<file path="config.mk">
export PLATFORM = ihp-sg13g2
export DESIGN_NAME = fc_vector_loader
export DESIGN_NICKNAME = d
export VERILOG_FILES = /design/src/rtl/fc_vector_loader.sv
export SDC_FILE = /design/constraint.sdc
export NUM_CORES = 2
export LEC_CHECK = 0
export BUFFER_PORTS_ARGS = -buffer_cell sg13g2_buf_2
export CORE_MARGIN = 22
export CORE_UTILIZATION = 50
export DETAILED_ROUTE_END_ITERATION = 8
export PLACE_DENSITY = 0.72
export SLEW_MARGIN = 15
export SYNTH_ARGS = -nofsm -noshare
export SYNTH_HDL_FRONTEND = slang
export SYNTH_SLANG_ARGS = --single-unit
</file>
<file path="constraint.sdc">
create_clock -name clk -period 39.5 [get_ports clk]
set_clock_uncertainty 0.1 [all_clocks]
set_input_delay 7.9 -clock clk [delete_from_list [all_inputs] [get_ports clk]]
set_output_delay 7.9 -clock clk [all_outputs]
set_load 0.01 [all_outputs]
</file>
<file path="src/rtl/fc_vector_loader.sv">
// -----------------------------------------------------------------------------
// fc_vector_loader
//
// Builds the input vector for the fully-connected `layer` neuron array. A
// serial stream of activation words is packed into an IN-element vector, which
// is presented in parallel on x for the combinational layer.
//
// Two register banks work as a ping-pong buffer. One bank fills from the
// stream while the other holds a finished frame stable for the layer and for
// whatever captures the layer output.
//
// Ports
//   clk      in   rising-edge clock
//   rst      in   asynchronous, active-high reset
//   s_data   in   [WIDTH-1:0] activation word, element order 0..IN-1
//   s_valid  in   s_data is valid
//   s_last   in   final word of a frame (qualified by s_valid & s_ready)
//   s_ready  out  loader can accept a word this cycle
//   x        out  [WIDTH-1:0] x [0:IN-1] parallel vector to the layer
//   x_valid  out  x holds a complete frame
//   x_ready  in   consumer has taken x; releases the read bank
//   err_len  out  one-cycle pulse when a frame's length is wrong
// -----------------------------------------------------------------------------
module fc_vector_loader #(
  parameter int WIDTH = 8,
  parameter int IN    = 84
) (
  input  logic             clk,
  input  logic             rst,
  input  logic [WIDTH-1:0] s_data,
  input  logic             s_valid,
  input  logic             s_last,
  output logic             s_ready,
  output logic [WIDTH-1:0] x [0:IN-1],
  output logic             x_valid,
  input  logic             x_ready,
  output logic             err_len
);

  localparam int IDX_W = (IN > 1) ? $clog2(IN) : 1;
  localparam logic [IDX_W-1:0] LAST_IDX = IDX_W'(IN - 1);

  // Frame storage, one register array per bank.
  logic [WIDTH-1:0] bank0 [0:IN-1];
  logic [WIDTH-1:0] bank1 [0:IN-1];

  // Control state.
  logic [1:0]       full;
  logic             wr_sel;
  logic             rd_sel;
  logic [IDX_W-1:0] idx;

  // Per-cycle decodes.
  logic             accept;
  logic             at_last_idx;
  logic             complete;
  logic             early_last;
  logic             missing_last;
  logic             consume;
  logic [1:0]       full_nxt;

  // s_ready depends only on registered state and rst, never on s_valid, so
  // upstream logic cannot form a combinational loop through this block.
  assign s_ready = !rst && !full[wr_sel];

  assign accept       = s_valid && s_ready;
  assign at_last_idx  = (idx == LAST_IDX);
  // The element count decides frame completion; s_last only flags errors.
  assign complete     = accept && at_last_idx;
  assign missing_last = complete && !s_last;
  assign early_last   = accept && s_last && !at_last_idx;

  // x_valid comes straight from the flag register of the bank being read.
  assign x_valid = full[rd_sel];
  assign consume = x_valid && x_ready;

  // Completion and consume always target different banks: completion needs
  // the write bank empty, consume needs the read bank full. Both updates can
  // therefore be applied in the same cycle without losing a frame.
  always_comb begin
    full_nxt = full;
    if (complete) full_nxt[wr_sel] = 1'b1;
    if (consume)  full_nxt[rd_sel] = 1'b0;
  end

  always_ff @(posedge clk or posedge rst) begin
    if (rst) begin
      full    <= 2'b00;
      wr_sel  <= 1'b0;
      rd_sel  <= 1'b0;
      idx     <= '0;
      err_len <= 1'b0;
    end else begin
      full    <= full_nxt;
      err_len <= missing_last || early_last;
      if (consume) rd_sel <= !rd_sel;
      if (accept) begin
        if (complete) begin
          wr_sel <= !wr_sel;
          idx    <= '0;
        end else if (early_last) begin
          // Short frame: drop it and refill the same bank from element 0.
          idx    <= '0;
        end else begin
          idx    <= idx + 1'b1;
        end
      end
    end
  end

  // Storage is cleared on reset so x reads as all zeros until the first frame.
  always_ff @(posedge clk or posedge rst) begin
    if (rst) begin
      for (int i = 0; i < IN; i++) begin
        bank0[i] <= '0;
        bank1[i] <= '0;
      end
    end else if (accept) begin
      if (wr_sel) bank1[idx] <= s_data;
      else        bank0[idx] <= s_data;
    end
  end

  // The read bank only changes on consume, so x is stable while a frame waits.
  always_comb begin
    for (int i = 0; i < IN; i++) begin
      x[i] = rd_sel ? bank1[i] : bank0[i];
    end
  end

endmodule

</file>
======== After elaboration in Yosys (flattened, before gate mapping) ========
Index checks and enable logic that the tools add are counted.
Widths: inputs -> output; s select.
word-level totals
  register bits ........................... 1356
  word-level logic and storage cells ...... 306
cells by class
  muxes and demuxes ....................... 100
  add/subtract/negate cells ............... 1
  bitwise operators ....................... 5
  eq/ne operators ......................... 1
  order comparisons ....................... 6
  reductions and logical operators ........ 20
operators by type and width
  operator             count
  $bwmux 672           2
  $mux 8               85
  $demux 8 s7          1
  $mux 7               2
  $logic_and 1x1->1    10
  $ge 8x8->1 const B   1
  $lt 8x1->1 const B   1
  $not 7->8            1
  $add 7x1->7 const B  1
  $eq 7x7->1 const B   1
  $logic_not 1->1      6
  $mux 1               6
  $reduce_and 2->1     3
  $lt 1x2->1 const B   2
  $mux 2               2
  $and 2x2->2          1
  $demux 1 s1          2
  $ge 1x1->1 const B   2
  $not 2->2            1
  $or 2x2->2           1
  $logic_or 1x1->1     1
  $not 1->1            1

======== Depth between registers and ports, before layout ========
  word-level depth ........................ 9
  gate-level depth with buffers ........... 10
  gate-level depth less buffers ........... 5

======== Least setup slack after synthesis ========
OpenSTA, ideal clock, no wires.
  path kind ............................... input to output
  start point ............................. input port rst
  end point ............................... output port s_ready
  required time ........................... 31.500 ns
  stages on the path ...................... 1
  arrival ................................. 7.988 ns
  path buffers ............................ 0
  setup slack ............................. 23.512 ns
  cell sequence ........................... nor2_1
on the way
  cells in the longest elaborated chain, start to end .. 2
RTL lines
  item                       line  source
  start: declaration         29    input logic rst,
  $logic_not 1->1 (no line)  n/a
  $logic_and 1x1->1          64    assign s_ready = !rst && !full[wr_sel];
  end: declaration           33    output logic s_ready,
Every way passes these cells.

======== Worst setup path in the final report ========
Ends and elaborated chain as after synthesis.

==> results_dict.tcl <==
set metrics [dict create \
    dp_hpwl_mm 186.6 \
    die_w_um 516.2 \
    rows 124 \
    critical-path-top-delay-family "buffers and inverters" \
    grt_overflow 0 \
    crit_type "in2out" \
    violations "fanout limit" \
    p_switching_mw 0.4914 \
    grt_max_degree 17 \
    ant_nets 0 \
    ys_warn_count 1 \
    setup_tns_ns 0 \
    postCtsHoldBufs 0 \
    drive_gt1_share_pct 20.10 \
    synth_cell_type_count 31 \
    cp.required_ns 31.50 \
    setup_slack_ns 23.38 \
    drv_fanout 1 \
    hold_viol 0 \
    nFillCells 10380 \
    comb_power_share_pct 3.2 \
    core_sq_mm 0.2212 \
    cp_common_cell "buf_2" \
    yosysSeqAreaShare_pct 59.58 \
    pre_cts_ws_ns 23.37 \
    worst-path-buf-inv 2 \
    globalplace.congestion 0.5676 \
    slew-limit-headroom_pct 50.07 \
    status "complete, but fails checks" \
    cts.sinks 1356 \
    cts_setup_buffers 0 \
    fmax_mhz 62.03 \
    antenna_found_initial 0 \
    wl_metal4_mm 2.971 \
    wl_metal3_mm 113.1 \
    ir_worst_vdd_uv 458.9 \
    syn_nets 4140 \
    drv_slew 0 \
    finalPower_mw 3.269 \
    root_buffer "buf_16" \
    synthToLayoutAreaGrowth_pct 13.48 \
    min_period_over_period_pct 40.81 \
    clk_latency_ns 0.43 \
    path_max_fanout 3 \
    p_seq_share_pct 58.1 \
    worstPathArrival_ns 8.12 \
    drtIter0Drc 1586 \
    max-cap-violations 0 \
    synth_seq_cells 1356 \
    fin_nets 5153 \
    wl_metal2_mm 127.6 \
    p_per_area_mw_per_mm2 25.83 \
    grt_pass1_vias 39270 \
    cp_cell_sequence "buf_2 -> nor2_1 -> buf_2" \
    period_needed_ns 16.12 \
    via_per_inst 6.820 \
    port_buffers 687 \
    h-tree-depth 5 \
    hold_ws_ns 0.2132 \
    ios 688 \
    p_clk_share_pct 38.7 \
    clk_pin_slew_ns 0.02 \
    wire_per_inst_um 47.33 \
    grt_pass1_wl_mm 345.9 \
    wl_mm 243.7 \
    cp-end-kind "primary output" \
    die-area_sq_mm 0.2665 \
    synthCells 4127 \
    post_cts_resized 0 \
    p_int_mw 2.770 \
    critPathSlowestCell "buf_2" \
    die_y_um 516.2 \
    worstHoldPathType "reg2reg" \
    initial_utilization_pct 50.41 \
    max_slew.worst_pin.slew_ns 1.252 \
    vias 35110 \
    drc 0 \
    rsz0062_at_grt "false" \
    cts_buffers 219 \
    dr.pass1.iters 4 \
    crit_path_max_incr_delay_ns 0.10 \
    antennaDiodeCount 0 \
    final_core_util_pct 57.21 \
    syn_avg_cell_area_sq_um 27.02 \
    grtUsageTotal_pct 11.51 \
    swShare_pct 15.03 \
    n_tap_cell 0 \
    cts_buffer_depth 4 \
    worstSetupStartpointType "primary input" \
    cts_tree "built" \
    synth_area_sq_mm 0.1115 \
    p_leak_nw 6964 \
    finalSetupViolCount 0 \
]
-- registers in the layout, indices dropped and copies added, names as in the netlist --
signal,cells
full,2
wr_sel,1
bank1,672
rd_sel,1
idx,7
err_len,1
bank0,672
-- placed cells by master (no fill, tap or decap), types with 9 or more instances in the layout --
master,n
and2_1,11
buf_1,566
buf_16,229
buf_2,687
dfrbpq_1,1356
mux2_1,2020
nand2_1,78
nand2_2,53
nor2_1,30
nor2_2,57
nor2b_1,9
-- cell type report --
cell class | count | area [sq um] | area share, %
clock buffer | 229 | 10390 | 8.210
inverter | 4 | 21.77 | 0.01721
clock inverter | 1 | 10.89 | 0.008604
sequential | 1356 | 66430 | 52.50
multi-input combinational | 2306 | 39340 | 31.09
timing repair buffer | 1253 | 10340 | 8.173
-- through the flow --
step	cell area (sq um)	cells
6_report	126500	5149
5_1_grt	126500	5149
4_1_cts	126500	5149
3_5_place_dp	116100	4919
3_3_place_gp	116100	4919
2_1_floorplan	111500	4127
-- final timing paths --
path                         endpoint        from  slack (ns)  cells past startpoint
max reg2reg                bank1[587]      idx[0]       36.40                      6
min in group asynchronous  bank1[478]         rst        7.94                      3
max in group asynchronous  bank0[269]         rst       29.36                     11
min reg2reg                bank0[577]  bank0[577]        0.21                      1
max                           s_ready         rst       23.38                      3
min                        bank0[577]  bank0[577]        0.21                      1
-- power by group through the flow --
stage | clock [mW] | combinational [mW] | sequential, mW
floorplan | 0 | 0.0578 | 2.04
CTS | 1.26 | 0.106 | 1.90
global route | 1.31 | 0.114 | 1.90
detailed placement | 0 | 0.105 | 1.91
global placement | 0 | 0.104 | 1.91
finish | 1.27 | 0.105 | 1.90
-- metal layers --
layer   track usage (%)  part of all wire, %  vias to the layer above
Metal1                -                    -                    17550
Metal4           0.1559                  1.2                        4
Metal3            19.21                   46                      357
Metal5                0               0.0029                        -
Metal2            27.44                   52                    17210
-- synthesized netlist by cell type --
| master | count | area share, % |
|---|---|---|
| mux2_1 | 2020 | 33 |
| dfrbpq_1 | 1356 | 60 |
| buf_1 | 197 | 1.3 |
| buf_4 | 119 | 1.5 |
| buf_8 | 85 | 1.8 |
| nand2_1 | 78 | 0.51 |
| buf_2 | 60 | 0.49 |
| nor2_2 | 57 | 0.56 |
| nand2_2 | 53 | 0.52 |
| nor2_1 | 30 | 0.20 |
| and2_1 | 11 | 0.090 |
| nor2b_1 | 9 | 0.073 |
| nand2b_1 | 8 | 0.065 |
| o21ai_1 | 8 | 0.065 |
| nand3_1 | 5 | 0.041 |
| nor2b_2 | 5 | 0.057 |
| inv_1 | 4 | 0.020 |
| nor4_1 | 3 | 0.029 |
| a21oi_1 | 2 | 0.016 |
| a221oi_1 | 2 | 0.026 |
| and3_1 | 2 | 0.023 |
| nor3_1 | 2 | 0.016 |
| nor3_2 | 2 | 0.029 |
| xnor2_1 | 2 | 0.026 |
| a21o_1 | 1 | 0.011 |
| a22oi_1 | 1 | 0.0097 |
| nand2b_2 | 1 | 0.013 |
| nand3b_1 | 1 | 0.011 |
| nand4_1 | 1 | 0.0098 |
| or2_1 | 1 | 0.0081 |
| or3_1 | 1 | 0.011 |
-- kinds of logic after synthesis --
| group | after synthesis | share of synthesized area (%) |
|---|---|---|
| simple gates | 270 | 2.254 |
| compound gates | 14 | 0.1285 |
| mux | 2020 | 32.87 |
| buf+inv | 465 | 5.138 |
| xor+xnor | 2 | 0.02604 |
| flops | 1356 | 59.58 |
No activity file was read; power rests on OpenSTA's default activity.
